--- config.mk ---
export PLATFORM = asap7
export DESIGN_NAME = id_ex_stage
export DESIGN_NICKNAME = d
export VERILOG_FILES = /design/src/rtl/id_ex_stage_pkg.sv /design/src/rtl/hazard_detect.sv /design/src/rtl/id_ex_stage.sv
export SDC_FILE = /design/constraint.sdc
export NUM_CORES = 1
export LEC_CHECK = 0
export ABC_AREA = 1
export BUFFER_PORTS_ARGS = -buffer_cell BUFx2_ASAP7_75t_R
export CAP_MARGIN = 40
export CORE_MARGIN = 1
export CORE_UTILIZATION = 50
export CORNER = TC
export CTS_BUF_LIST = BUFx2_ASAP7_75t_R BUFx4_ASAP7_75t_R BUFx8_ASAP7_75t_R
export CTS_CLUSTER_DIAMETER = 5
export CTS_CLUSTER_SIZE = 40
export DETAILED_ROUTE_END_ITERATION = 7
export PLACE_DENSITY = 0.8
export SLEW_MARGIN = 40
export SYNTH_ARGS = -nofsm -noshare
export SYNTH_HDL_FRONTEND = slang
export SYNTH_SLANG_ARGS = --single-unit
--- constraint.sdc ---
# times in ps, capacitances in fF
create_clock -name clk -period 310 [get_ports clk]
set_clock_uncertainty 5 [all_clocks]
set_input_delay 31 -clock clk [delete_from_list [all_inputs] [get_ports clk]]
set_output_delay 31 -clock clk [all_outputs]
set_load 5 [all_outputs]
--- src/rtl/id_ex_stage_pkg.sv ---
// rtl/id_ex_stage_pkg.sv - shared widths, ALU encodings and control bundle for the ID/EX stage
package id_ex_stage_pkg;

    localparam int DATA_W_DEF  = 16;
    localparam int REG_AW_DEF  = 3;
    localparam int ALUOP_W_DEF = 4;
    localparam int CNT_W_DEF   = 16;

    // Control bundle carried alongside each instruction: RegWrite, MemRead, MemWrite
    localparam int CTRL_W = 3;

    typedef enum logic [ALUOP_W_DEF-1:0] {
        ALU_ADD    = 4'h0,
        ALU_SUB    = 4'h1,
        ALU_AND    = 4'h2,
        ALU_OR     = 4'h3,
        ALU_XOR    = 4'h4,
        ALU_SLL    = 4'h5,
        ALU_SRL    = 4'h6,
        ALU_SLT    = 4'h7,
        ALU_PASS_B = 4'h8
    } alu_op_e;

    typedef struct packed {
        logic reg_write;
        logic mem_read;
        logic mem_write;
    } ctrl_t;

    // A bubble carries no side effects: no register write, no memory access
    localparam ctrl_t CTRL_BUBBLE = '0;

endpackage

--- src/rtl/hazard_detect.sv ---
// rtl/hazard_detect.sv - combinational load-use hazard detection and stall generation
module hazard_detect #(
    parameter int REG_AW = 3
)(
    input  logic              x_valid,
    input  logic              x_mem_read,
    input  logic              x_reg_write,
    input  logic [REG_AW-1:0] x_rd,
    input  logic              d_valid,
    input  logic [REG_AW-1:0] d_rs,
    input  logic [REG_AW-1:0] d_rt,
    input  logic              d_uses_rs,
    input  logic              d_uses_rt,
    input  logic              flush,
    input  logic              hold,
    output logic              load_use,
    output logic              stall
);

    logic rs_match;
    logic rt_match;

    // A load in X whose result a real decode instruction needs cannot be forwarded in time
    always_comb begin
        rs_match = d_uses_rs && (d_rs == x_rd);
        rt_match = d_uses_rt && (d_rt == x_rd);
        load_use = x_valid && x_mem_read && x_reg_write && d_valid && (rs_match || rt_match);
        // Flush discards the dependent instruction anyway; Hold already freezes everything
        stall    = load_use && !flush && !hold;
    end

endmodule

--- src/rtl/id_ex_stage.sv ---
// rtl/id_ex_stage.sv - ID/EX pipeline register with load-use bubbling and write-through bypass
module id_ex_stage
    import id_ex_stage_pkg::*;
#(
    parameter int DATA_W  = DATA_W_DEF,
    parameter int REG_AW  = REG_AW_DEF,
    parameter int ALUOP_W = ALUOP_W_DEF,
    parameter int CNT_W   = CNT_W_DEF
)(
    input  logic               clk,
    input  logic               rst,
    input  logic               DValid,
    input  logic [REG_AW-1:0]  DRs,
    input  logic [REG_AW-1:0]  DRt,
    input  logic [REG_AW-1:0]  DRd,
    input  logic               DUsesRs,
    input  logic               DUsesRt,
    input  logic [DATA_W-1:0]  DRegVal1,
    input  logic [DATA_W-1:0]  DRegVal2,
    input  logic [DATA_W-1:0]  DImm,
    input  logic [DATA_W-1:0]  DPC,
    input  logic               DRegWrite,
    input  logic               DMemRead,
    input  logic               DMemWrite,
    input  logic [ALUOP_W-1:0] DAluOp,
    input  logic               WRegWrite,
    input  logic [REG_AW-1:0]  WRd,
    input  logic [DATA_W-1:0]  WRegVal,
    input  logic               Flush,
    input  logic               Hold,
    output logic               XValid,
    output logic [REG_AW-1:0]  XRs,
    output logic [REG_AW-1:0]  XRt,
    output logic [REG_AW-1:0]  XRd,
    output logic [DATA_W-1:0]  XRegVal1,
    output logic [DATA_W-1:0]  XRegVal2,
    output logic [DATA_W-1:0]  XImm,
    output logic [DATA_W-1:0]  XPC,
    output logic               XRegWrite,
    output logic               XMemRead,
    output logic               XMemWrite,
    output logic [ALUOP_W-1:0] XAluOp,
    output logic               Stall,
    output logic [CNT_W-1:0]   StallCount
);

    logic               valid_q, valid_d;
    logic [REG_AW-1:0]  rs_q, rs_d;
    logic [REG_AW-1:0]  rt_q, rt_d;
    logic [REG_AW-1:0]  rd_q, rd_d;
    logic [DATA_W-1:0]  reg_val1_q, reg_val1_d;
    logic [DATA_W-1:0]  reg_val2_q, reg_val2_d;
    logic [DATA_W-1:0]  imm_q, imm_d;
    logic [DATA_W-1:0]  pc_q, pc_d;
    ctrl_t              ctrl_q, ctrl_d;
    logic [ALUOP_W-1:0] alu_op_q, alu_op_d;
    logic [CNT_W-1:0]   stall_count_q, stall_count_d;

    logic [DATA_W-1:0]  bval1;
    logic [DATA_W-1:0]  bval2;
    logic               load_use;

    hazard_detect #(
        .REG_AW (REG_AW)
    ) u_hazard_detect (
        .x_valid     (valid_q),
        .x_mem_read  (ctrl_q.mem_read),
        .x_reg_write (ctrl_q.reg_write),
        .x_rd        (rd_q),
        .d_valid     (DValid),
        .d_rs        (DRs),
        .d_rt        (DRt),
        .d_uses_rs   (DUsesRs),
        .d_uses_rt   (DUsesRt),
        .flush       (Flush),
        .hold        (Hold),
        .load_use    (load_use),
        .stall       (Stall)
    );

    // Register-file write-through: a same-cycle writeback overrides the stale read data
    always_comb begin
        bval1 = DRegVal1;
        bval2 = DRegVal2;
        if (WRegWrite && (WRd == DRs)) begin
            bval1 = WRegVal;
        end
        if (WRegWrite && (WRd == DRt)) begin
            bval2 = WRegVal;
        end
    end

    // Next-state: Hold freezes, otherwise capture with Flush/load-use turning it into a bubble
    always_comb begin
        valid_d       = valid_q;
        rs_d          = rs_q;
        rt_d          = rt_q;
        rd_d          = rd_q;
        reg_val1_d    = reg_val1_q;
        reg_val2_d    = reg_val2_q;
        imm_d         = imm_q;
        pc_d          = pc_q;
        ctrl_d        = ctrl_q;
        alu_op_d      = alu_op_q;
        stall_count_d = stall_count_q;
        if (!Hold) begin
            // Data fields always follow decode; a bubble makes them inert via its controls
            rs_d       = DRs;
            rt_d       = DRt;
            rd_d       = DRd;
            reg_val1_d = bval1;
            reg_val2_d = bval2;
            imm_d      = DImm;
            pc_d       = DPC;
            alu_op_d   = DAluOp;
            if (Flush || load_use) begin
                valid_d = 1'b0;
                ctrl_d  = CTRL_BUBBLE;
            end else begin
                valid_d          = DValid;
                ctrl_d.reg_write = DRegWrite;
                ctrl_d.mem_read  = DMemRead;
                ctrl_d.mem_write = DMemWrite;
            end
            if (!Flush && load_use && (stall_count_q != {CNT_W{1'b1}})) begin
                stall_count_d = stall_count_q + CNT_W'(1);
            end
        end
    end

    // Pipeline register state, cleared immediately on reset
    always_ff @(posedge clk or posedge rst) begin
        if (rst) begin
            valid_q       <= 1'b0;
            rs_q          <= '0;
            rt_q          <= '0;
            rd_q          <= '0;
            reg_val1_q    <= '0;
            reg_val2_q    <= '0;
            imm_q         <= '0;
            pc_q          <= '0;
            ctrl_q        <= CTRL_BUBBLE;
            alu_op_q      <= '0;
            stall_count_q <= '0;
        end else begin
            valid_q       <= valid_d;
            rs_q          <= rs_d;
            rt_q          <= rt_d;
            rd_q          <= rd_d;
            reg_val1_q    <= reg_val1_d;
            reg_val2_q    <= reg_val2_d;
            imm_q         <= imm_d;
            pc_q          <= pc_d;
            ctrl_q        <= ctrl_d;
            alu_op_q      <= alu_op_d;
            stall_count_q <= stall_count_d;
        end
    end

    assign XValid     = valid_q;
    assign XRs        = rs_q;
    assign XRt        = rt_q;
    assign XRd        = rd_q;
    assign XRegVal1   = reg_val1_q;
    assign XRegVal2   = reg_val2_q;
    assign XImm       = imm_q;
    assign XPC        = pc_q;
    assign XRegWrite  = ctrl_q.reg_write;
    assign XMemRead   = ctrl_q.mem_read;
    assign XMemWrite  = ctrl_q.mem_write;
    assign XAluOp     = alu_op_q;
    assign StallCount = stall_count_q;

endmodule

==> impl_metrics.env, run 1 <==
export IMPL_worst_slack_ps=-7.29
export IMPL_route_layer_m2_wl_um=608
export IMPL_yosys_area_share_xor_xnor=0.0440
export IMPL_cts_root_buf="BUFx4"
export IMPL_die_h_um=14.4
export IMPL_critPathKind="register to output port"
export IMPL_syn_to_final_growth_pct=48.8
export IMPL_relSlewSlack=0.565
export IMPL_drive_above_1_share=0.480
export IMPL_grt_overflow=0
export IMPL_syn_area_um2=76.5
export IMPL_highest_layer="M5"
export IMPL_synth_top_area_frac=0.480
export IMPL_start_util=0.512
export IMPL_gp_congestion=0.555
export IMPL_min_path_type="primary input to async pin"
export IMPL_die_w_um=14.4
export IMPL_dp_cells=921
export IMPL_cp_max_fo=4
export IMPL_fmax_mhz=3150
export IMPL_cts_htree_levels=3
export IMPL_rr_worst_depth=8
export IMPL_via_count=6709
export IMPL_clock_latency_ps=67
export IMPL_rows=45
export IMPL_p_leak_uw=0.0796
export IMPL_routed_wl_um=1970
export IMPL_hold_viol_final=0
export IMPL_synth_comb_area_leader="compound AO/OA/AOI/OAI gates"
export IMPL_finalCriticalPeriod_ps=317
export IMPL_ir_drop_mv=2.69
export IMPL_grt_first_pass_wirelength_um=3150
export IMPL_yosys_register_bits=97
export IMPL_synth_distinct_cells=29
export IMPL_synth_area_per_cell_um2=0.140
export IMPL_dr_pass1_iters=4
export IMPL_grt_max_degree=68
export IMPL_cts_tree="built"
export IMPL_yosys_top_cells_area="DFFASRHQNx1 48%, INVx1 7.2%, NOR2x1 6.9%"
export IMPL_layout_nets=1152
export IMPL_dp_hpwl_um=1350
export IMPL_power_uw=824
export IMPL_finalNonFillerCells=1140
export IMPL_end_kind="output port"
export IMPL_crit_chain="XNOR2x2 > NOR2x1 > AND2x2 > OAI21x1 > NOR2x2 > BUFx6f"
export IMPL_failed_checks="negative setup slack"
export IMPL_grt_pass1_vias=6809
export IMPL_antenna_cells=0
export IMPL_finalCritPeriodShare=1.02
export IMPL_slowest_delay_ps=79
export IMPL_die_area_um2=207
export IMPL_start_kind="register"
export IMPL_yosysWarningCount=1
export IMPL_drt_iter0_drc=142
export IMPL_yosys_area_share_simple=0.155
export IMPL_reg2reg_to="StallCount[5]"
export IMPL_drtAntennaViolNets=0
export IMPL_cp_required_ps=274
export IMPL_cts_made_buffers=9
export IMPL_powerDensity_mw_per_mm2=7240
export IMPL_arrival_ps=281
export IMPL_port_buffers=204
export IMPL_clock_sinks=97
export IMPL_vias_per_cell=5.89
export IMPL_regToRegStartpoint="StallCount[0]"
export IMPL_dr_wl_m3_um=1010
export IMPL_cts_buffer_depth=2
export IMPL_worst_path_max_delay_cell="DFFASRHQNx1"
export IMPL_wl_m4_um=210
export IMPL_r2r_setup_slack_ps=17
export IMPL_maxCapViolCount=0
export IMPL_ys_seq_area_frac=0.480
export IMPL_setup_violations=1
export IMPL_rsz0062_at_grt="true"
export IMPL_coreArea_um2=150
export IMPL_pin_count=205
export IMPL_yosys_area_top_type="DFFASRHQNx1"
export IMPL_synthAdderAreaFrac=0
export IMPL_grt_use_total=0.118
export IMPL_synth_compound_area_frac=0.218
export IMPL_final_max_slew_viol_count=0
export IMPL_worst_slew_pin_slew_ps=139
export IMPL_drc_errors=0
export IMPL_avgRoutedWirePerCell_um=1.73
export IMPL_status="complete, but fails checks"
export IMPL_syn_inst=547
export IMPL_path_clk_slew_ps=30
[through the flow]
stage	hold slack [ps]	TNS, ps	utilization	setup slack, ps	instance area, µm²
finish	4.86	-7.29	0.761	-7.29	114
detailed placement	47.7	0	0.651	11.8	97.3
global route	1.73	-17.9	0.761	-17.9	114
CTS	-20.1	-10.1	0.757	-10.1	113
floorplan	28.7	0	-	15.5	80.7
global placement	47.3	0	0.651	15.6	97.3
[worst max-delay path, delay by kind of cell, from the launching register on]
kind | cells | cell delay, ps
flip-flops | 1 | 79
AND/OR/NAND/NOR | 3 | 52
XOR/XNOR | 1 | 38
buffers and inverters | 1 | 22
AO/OA/AOI/OAI | 1 | 21
[final cells by class]
class                           count  area, µm²
Inverter                          128       5.70
Tap cell                           90       2.62
Fill cell                         660       35.7
Clock buffer                        9      0.919
Multi-Input combinational cell    296       32.1
Timing Repair Buffer              416       31.0
Sequential cell                    97       36.8
Tie cell                           97       4.24
Clock inverter                      7      0.554
[worst max path at each step]
stage	from	cells past startpoint	slack, ps	endpoint
after floorplan	StallCount[0]	9	16	StallCount[10]
after global placement	StallCount[0]	8	16	StallCount[7]
after detailed placement	StallCount[0]	8	12	StallCount[5]
after CTS	XRd[0]	6	-10	Stall
after global routing	XRd[0]	6	-18	Stall
final	XRd[0]	6	-7	Stall
[routing by layer]
metal	vias to the layer above	GRT usage
M1	2584	-
M2	3485	0.234
M3	495	0.247
M4	145	0.0356
M5	0	0.0589
M6	0	0
M7	-	0
[Yosys cell counts]
master and n:
AND2x2 2, XNOR2x2 5, AOI22x1 32, NOR2x1 60, TIEHIx1 1, NAND3x2 1, XOR2x2 16, DFFASRHQNx1 97
BUFx12f 1, OA21x2 33, AND4x1 1, NOR3x1 1, INVx2 2, INVx1 126, NAND2x1 46, NAND2x2 3
OR4x1 2, OAI21x1 32, BUFx2 23, AOI21x1 2, OR2x2 1, OAI22x1 4, NOR3x2 1, BUFx6f 1
NOR2x2 4, AO21x1 47, BUFx3 1, OR3x1 1, NAND3x1 1
[cells in the final DEF (no fill, tap or decap), drive strengths merged, types with 2 or more instances in the layout]
master,count
AO21,47
OR4,2
BUF,425
OAI21,32
TIEHI,97
NAND2,50
OA21,33
NOR3,2
AOI21,2
INV,135
XOR2,16
XNOR2,5
AND2,2
OAI22,4
NAND3,2
NOR2,64
DFFASRHQN,97
AOI22,32
[flip-flops by register name, summed over array words and instances (netlist names)]
name and cells:
XMemRead 1, XMemWrite 1, XImm 16, XRs 3
XRd 3, XAluOp 4, StallCount 16, XPC 16
XRegWrite 1, XValid 1, XRegVal1 16, XRt 3
XRegVal2 16
[report_power, final]
part | internal, µW | switching (µW)
Sequential | 315 | 25.4
Combinational | 131 | 160
Clock | 62.3 | 130
Total | 509 | 315
[logic make-up after synthesis]
group           count (synthesis)
buf+inv                       154
compound gates                150
simple gates                  124
flops                          97
xor+xnor                       21
other cells                     1
[what timing repair did]
| action | in CTS | in global routing |
|---|---|---|
| setup endpoints to repair | 1 | 11 |
| resized for setup | 4 | 1 |
| pin swaps | 3 | 4 |
| endpoints found under the hold margin | 108 | 3 |
| hold buffers | 190 | 6 |
| gates cloned | 0 | 1 |
| setup buffers | 5 | 1 |
Note: power is estimated with default switching activity, not from simulation.
==> run 2: changes to the inputs <==
--- a/config.mk
+++ b/config.mk
@@ -11,11 +11,12 @@
 export CORE_MARGIN = 1
 export CORE_UTILIZATION = 50
 export CORNER = TC
-export CTS_BUF_LIST = BUFx2_ASAP7_75t_R BUFx4_ASAP7_75t_R BUFx8_ASAP7_75t_R
+export CTS_BUF_LIST = BUFx4_ASAP7_75t_R
 export CTS_CLUSTER_DIAMETER = 5
 export CTS_CLUSTER_SIZE = 40
 export DETAILED_ROUTE_END_ITERATION = 7
 export PLACE_DENSITY = 0.8
+export SETUP_SLACK_MARGIN = 15.0
 export SLEW_MARGIN = 40
 export SYNTH_ARGS = -nofsm -noshare
 export SYNTH_HDL_FRONTEND = slang
==> run 2 against run 1 <==
The flow still finishes with violations (negative setup slack). Register-to-register slack improved by 8 ps. Fmax rose by 0.29%. Worst hold slack got worse by 1.7 ps. Combinational power barely moved. Non-clock buffer count rose by 4. Final cell count rose by 0.35%. Sequential share of layout area fell by 0.12 points. Critical endpoint unchanged. Highest routed layer unchanged.
==> impl_metrics.env, run 2 (synthesized netlist as in run 1, its figures left out) <==
export IMPL_regToRegStartpoint="XRd[0]"
export IMPL_relSlewSlack=0.555
export IMPL_end_kind="output port"
export IMPL_final_core_util=0.764
export IMPL_gp_congestion=0.555
export IMPL_vias_per_cell=5.90
export IMPL_failed_checks="negative setup slack"
export IMPL_port_buffers=204
export IMPL_reg2reg_to="StallCount[5]"
export IMPL_n_fill_cell=656
export IMPL_cp_required_ps=274
export IMPL_die_area_um2=207
export IMPL_avgRoutedWirePerCell_um=1.73
export IMPL_path_clk_slew_ps=29
export IMPL_status="complete, but fails checks"
export IMPL_via_count=6753
export IMPL_post_dp_cell_area_um2=97.3
export IMPL_r2r_setup_slack_ps=24
export IMPL_drive_above_1_share=0.482
export IMPL_coreArea_um2=150
export IMPL_route_layer_m2_wl_um=598
export IMPL_dp_cells=921
export IMPL_die_h_um=14.4
export IMPL_drc_errors=0
export IMPL_antenna_cells=0
export IMPL_clock_latency_ps=67
export IMPL_min_path_type="primary input to async pin"
export IMPL_finalCriticalPeriod_ps=316
export IMPL_dr_pass1_iters=4
export IMPL_syn_to_final_growth_pct=49.3
export IMPL_cts_htree_levels=3
export IMPL_internal_power_uw=509
export IMPL_grt_overflow=0
export IMPL_cts_tree="built"
export IMPL_pre_cts_slack_ps=11.8
export IMPL_grt_pass1_vias=6819
export IMPL_finalNonFillerCells=1144
export IMPL_rows=45
export IMPL_p_seq_frac=0.413
export IMPL_fmax_mhz=3160
export IMPL_worst_path_max_delay_cell="DFFASRHQNx1"
export IMPL_maxCapViolCount=0
export IMPL_final_max_slew_viol_count=0
export IMPL_final_common_cell="BUFx2"
export IMPL_p_leak_uw=0.0807
export IMPL_die_w_um=14.4
export IMPL_critPathKind="register to output port"
export IMPL_grt_first_pass_wirelength_um=3170
export IMPL_dr_wl_m3_um=1010
export IMPL_ir_drop_mv=2.69
export IMPL_slowest_delay_ps=79
export IMPL_worst_slack_ps=-6.37
export IMPL_cts_made_buffers=9
export IMPL_switchingPower_uw=315
export IMPL_pin_count=205
export IMPL_path_buf_inv=1
export IMPL_switching_share=0.382
export IMPL_crit_chain="XNOR2x2 > NOR2x1 > AND2x2 > OAI21x1 > NOR2x2 > BUFx6f"
export IMPL_start_util=0.512
export IMPL_start_kind="register"
export IMPL_rsz0062_at_grt="true"
export IMPL_grt_max_degree=68
export IMPL_arrival_ps=280
export IMPL_rr_worst_depth=8
export IMPL_drtAntennaViolNets=0
export IMPL_grt_use_total=0.118
export IMPL_dp_hpwl_um=1350
export IMPL_worst_slew_pin_slew_ps=142
export IMPL_setup_violations=1
export IMPL_power_uw=824
export IMPL_clockPowerShare=0.233
export IMPL_cp_max_fo=4
export IMPL_wl_m4_um=217
export IMPL_most_common_layout_cells="399 x BUFx2, 123 x INVx1, 97 x DFFASRHQNx1, 97 x TIEHIx1, 60 x NOR2x1"
export IMPL_powerDensity_mw_per_mm2=7210
export IMPL_clock_sinks=97
export IMPL_routed_wl_um=1980
export IMPL_hold_viol_final=0
export IMPL_crit_family="flip-flops"
export IMPL_p_comb_frac=0.353
export IMPL_finalCritPeriodShare=1.02
export IMPL_cts_root_buf="BUFx4"
export IMPL_layout_nets=1156
export IMPL_cts_buffer_depth=2
export IMPL_finalInstanceArea_um2=114
export IMPL_drt_iter0_drc=116
-- run 2: tightest hold or removal path: stages --
cell and delay (ps):
BUFx2 15, BUFx2 17, BUFx2 19, INVx3 30
-- run 2: cell type report --
cell class | count | area [µm²] | area share
clock buffer | 9 | 0.919 | 0.00804
timing repair buffer | 420 | 31.4 | 0.275
multi-input combinational | 296 | 32.1 | 0.281
sequential | 97 | 36.8 | 0.322
clock inverter | 7 | 0.554 | 0.00485
inverter | 128 | 5.70 | 0.0499
tie | 97 | 4.24 | 0.0371
tap | 90 | 2.62 | 0.0230
-- run 2: metrics by stage --
step                setup TNS (ps)  hold WS [ps]
global route                 -17.9          1.73
finish                       -6.37          3.21
detailed placement               0          47.7
CTS                          -10.1         -20.1
floorplan                        0          28.7
global placement                 0          47.3
-- run 2: timing repair --
item | 4_1_cts | 5_1_grt
hold buffers | 190 | 6
gates cloned | 1 | 0
resized for setup | 5 | 3
pin swaps | 4 | 10
setup buffers | 5 | 5
setup endpoints to repair | 15 | 15
hold endpoints to repair | 108 | 3
-- run 2: layer usage --
metal  vias to the layer above  share of wire  global-route usage
M5                           0          0.074              0.0589
M7                           -              0                   0
M2                        3501           0.30               0.234
M1                        2592              -                   -
M6                           0              0                   0
M3                         515           0.51               0.249
M4                         145           0.11              0.0373
-- run 2: worst max path at each step --
stage             startpoint        endpoint  slack [ps]  cells past startpoint
2_1_floorplan  StallCount[0]  StallCount[10]          16                      9
3_3_place_gp   StallCount[0]   StallCount[7]          16                      8
3_5_place_dp   StallCount[0]   StallCount[5]          12                      8
4_1_cts               XRd[0]           Stall         -10                      6
5_1_grt               XRd[0]           Stall         -18                      6
6_report              XRd[0]           Stall          -6                      6
-- run 2: power groups by stage --
stage / Clock [µW] / Combinational (µW) / Sequential [µW]
floorplan: 0 / 164 / 347
global placement: 0 / 236 / 348
detailed placement: 0 / 238 / 349
CTS: 194 / 287 / 340
global route: 205 / 303 / 342
finish: 192 / 291 / 341
==> run 3: changes to the inputs <==
--- a/config.mk
+++ b/config.mk
@@ -8,14 +8,16 @@
 export ABC_AREA = 1
 export BUFFER_PORTS_ARGS = -buffer_cell BUFx2_ASAP7_75t_R
 export CAP_MARGIN = 40
+export CELL_PAD_IN_SITES_DETAIL_PLACEMENT = 0
+export CELL_PAD_IN_SITES_GLOBAL_PLACEMENT = 1
 export CORE_MARGIN = 1
-export CORE_UTILIZATION = 50
+export CORE_UTILIZATION = 41
 export CORNER = TC
 export CTS_BUF_LIST = BUFx4_ASAP7_75t_R
 export CTS_CLUSTER_DIAMETER = 5
 export CTS_CLUSTER_SIZE = 40
 export DETAILED_ROUTE_END_ITERATION = 7
-export PLACE_DENSITY = 0.8
+export PLACE_DENSITY_LB_ADDON = 0.1
 export SETUP_SLACK_MARGIN = 15.0
 export SLEW_MARGIN = 40
 export SYNTH_ARGS = -nofsm -noshare
==> run 3 against run 2 <==
The flow still finishes with violations (negative setup slack). Final cell count is 1.3% higher. Core utilization fell by 14 points. Sequential cell count stayed put. Power is 0.50% higher. Critical path depth unchanged. Wire length is 7.5% lower. Critical path type unchanged. Critical endpoint unchanged. Largest power group unchanged.
==> impl_metrics.env, run 3 (synthesized netlist as in run 1, its figures left out) <==
export IMPL_final_max_slew_viol_count=0
export IMPL_clock_sinks=97
export IMPL_regToRegStartpoint="XRd[0]"
export IMPL_end_kind="output port"
export IMPL_fmax_mhz=3150
export IMPL_port_buffers=204
export IMPL_setup_violations=1
export IMPL_relSlewSlack=0.573
export IMPL_dr_pass1_iters=4
export IMPL_finalCriticalPeriod_ps=317
export IMPL_hp_start="DImm[1]"
export IMPL_arrival_ps=281
export IMPL_crit_chain="XNOR2x2 > NOR2x1 > AND2x2 > OAI21x1 > NOR2x2 > BUFx6f"
export IMPL_startpoint="XRd[0]"
export IMPL_status="complete, but fails checks"
export IMPL_min_path_type="primary input to register"
export IMPL_via_count=6563
export IMPL_vias_per_cell=5.66
export IMPL_path_clk_slew_ps=32
export IMPL_p_leak_uw=0.0816
export IMPL_final_core_util=0.626
export IMPL_start_kind="register"
export IMPL_maxCapViolCount=0
export IMPL_die_h_um=15.7
export IMPL_grt_first_pass_wirelength_um=3000
export IMPL_worst_path_max_delay_cell="DFFASRHQNx1"
export IMPL_cts_root_buf="BUFx4"
export IMPL_worst_slew_pin_slew_ps=137
export IMPL_cts_tree="built"
export IMPL_post_dp_cell_area_um2=97.7
export IMPL_drive_above_1_share=0.483
export IMPL_pre_cts_slack_ps=-1.20
export IMPL_grt_use_total=0.0925
export IMPL_drc_errors=0
export IMPL_syn_to_final_growth_pct=50.3
export IMPL_drtAntennaViolNets=0
export IMPL_rsz0062_at_grt="true"
export IMPL_gp_congestion=0.553
export IMPL_finalInstanceArea_um2=115
export IMPL_area_sequential_um2=36.8
export IMPL_path_buf_inv=1
export IMPL_antenna_cells=0
export IMPL_avgRoutedWirePerCell_um=1.58
export IMPL_pin_count=205
export IMPL_dp_hpwl_um=1320
export IMPL_die_area_um2=245
export IMPL_worst_slack_ps=-7.11
export IMPL_rows=50
export IMPL_powerDensity_mw_per_mm2=7200
export IMPL_multi_input_area_um2=32.1
export IMPL_hold_viol_final=0
export IMPL_cts_htree_levels=3
export IMPL_most_common_layout_cells="399 x BUFx2, 124 x INVx1, 97 x DFFASRHQNx1, 97 x TIEHIx1, 60 x NOR2x1"
export IMPL_cts_made_buffers=9
export IMPL_drt_iter0_drc=88
export IMPL_grt_overflow=0
export IMPL_grt_pass1_vias=6754
export IMPL_failed_checks="negative setup slack"
export IMPL_die_w_um=15.7
export IMPL_crit_family="flip-flops"
export IMPL_grt_max_degree=45
export IMPL_n_fill_cell=1029
export IMPL_finalCritPeriodShare=1.02
export IMPL_critPathKind="register to output port"
export IMPL_routed_wl_um=1830
export IMPL_start_util=0.417
export IMPL_slowest_delay_ps=79
export IMPL_coreArea_um2=184
export IMPL_cp_required_ps=274
export IMPL_cp_max_fo=4
export IMPL_ir_drop_mv=2.31
export IMPL_layout_nets=1161
export IMPL_clock_latency_ps=67
export IMPL_final_common_cell="BUFx2"
export IMPL_cts_buffer_depth=2
## run 3: changes by cell type in the layout (fill, tap and decap cells not counted)
cell / previous run / this run
BUFx3: 14 / 18
BUFx6f: 6 / 8
INVx2: 4 / 2
INVx4: 4 / 2
INVx5: 0 / 2
BUFx10: 1 / 0
BUFx4: 9 / 10
INVx1: 123 / 124
## run 3: layout make-up
cell class,count,share of cell area
Sequential cell,97,0.320
Timing Repair Buffer,425,0.277
Tie cell,97,0.0369
Multi-Input combinational cell,296,0.279
Inverter,128,0.0494
Tap cell,100,0.0253
Clock inverter,6,0.00456
Clock buffer,10,0.00887
## run 3: report_power, final
part	switching, µW	leakage (µW)	internal [µW]
registers	24.5	0.0167	315
logic	157	0.0631	132
clock network	132	0.00181	68.2
## run 3: worst min-delay path: cells and delay by family
| family | cells | cell delay [ps] |
|---|---|---|
| AO/OA/AOI/OAI | 1 | 19 |
| buffers and inverters | 3 | 48 |
## run 3: worst paths after layout
kind | to | slack, ps | cells past startpoint
setup / recovery | Stall | -7 | 6
hold / removal | XImm[1] | 5 | 4
setup reg to reg | StallCount[1] | 23 | 8
hold reg to reg | XValid | 51 | 1
max in group asynchronous | XRegWrite | 187 | 5
min in group asynchronous | XMemWrite | 12 | 4
## run 3: through the flow
| step | power, µW | cells | hold slack (ps) | setup TNS, ps |
|---|---|---|---|---|
| floorplan | 511 | 643 | 28.7 | 0 |
| global placement | 585 | 931 | 48.9 | 0 |
| detailed placement | 587 | 931 | 49.4 | -5.25 |
| CTS | 832 | 1150 | -18.7 | -10.3 |
| global route | 856 | 1159 | 1.72 | -20.7 |
| finish | 828 | 1159 | 5.28 | -7.11 |
## run 3: layer usage
metal | wire length [µm] | vias to the layer above | track usage
M1 | - | 2602 | -
M2 | 668 | 3490 | 0.192
M3 | 901 | 350 | 0.195
M4 | 146 | 121 | 0.0282
M5 | 111 | 0 | 0.0363
M6 | 0 | 0 | 0
M7 | 0 | - | 0
## run 3: repair_timing
item,CTS,global route
gates cloned,1,0
gates resized for setup,4,0
hold endpoints to repair,113,1
pin swaps,17,5
hold buffers,194,2
setup buffers,8,7
endpoints found under the setup margin,15,15
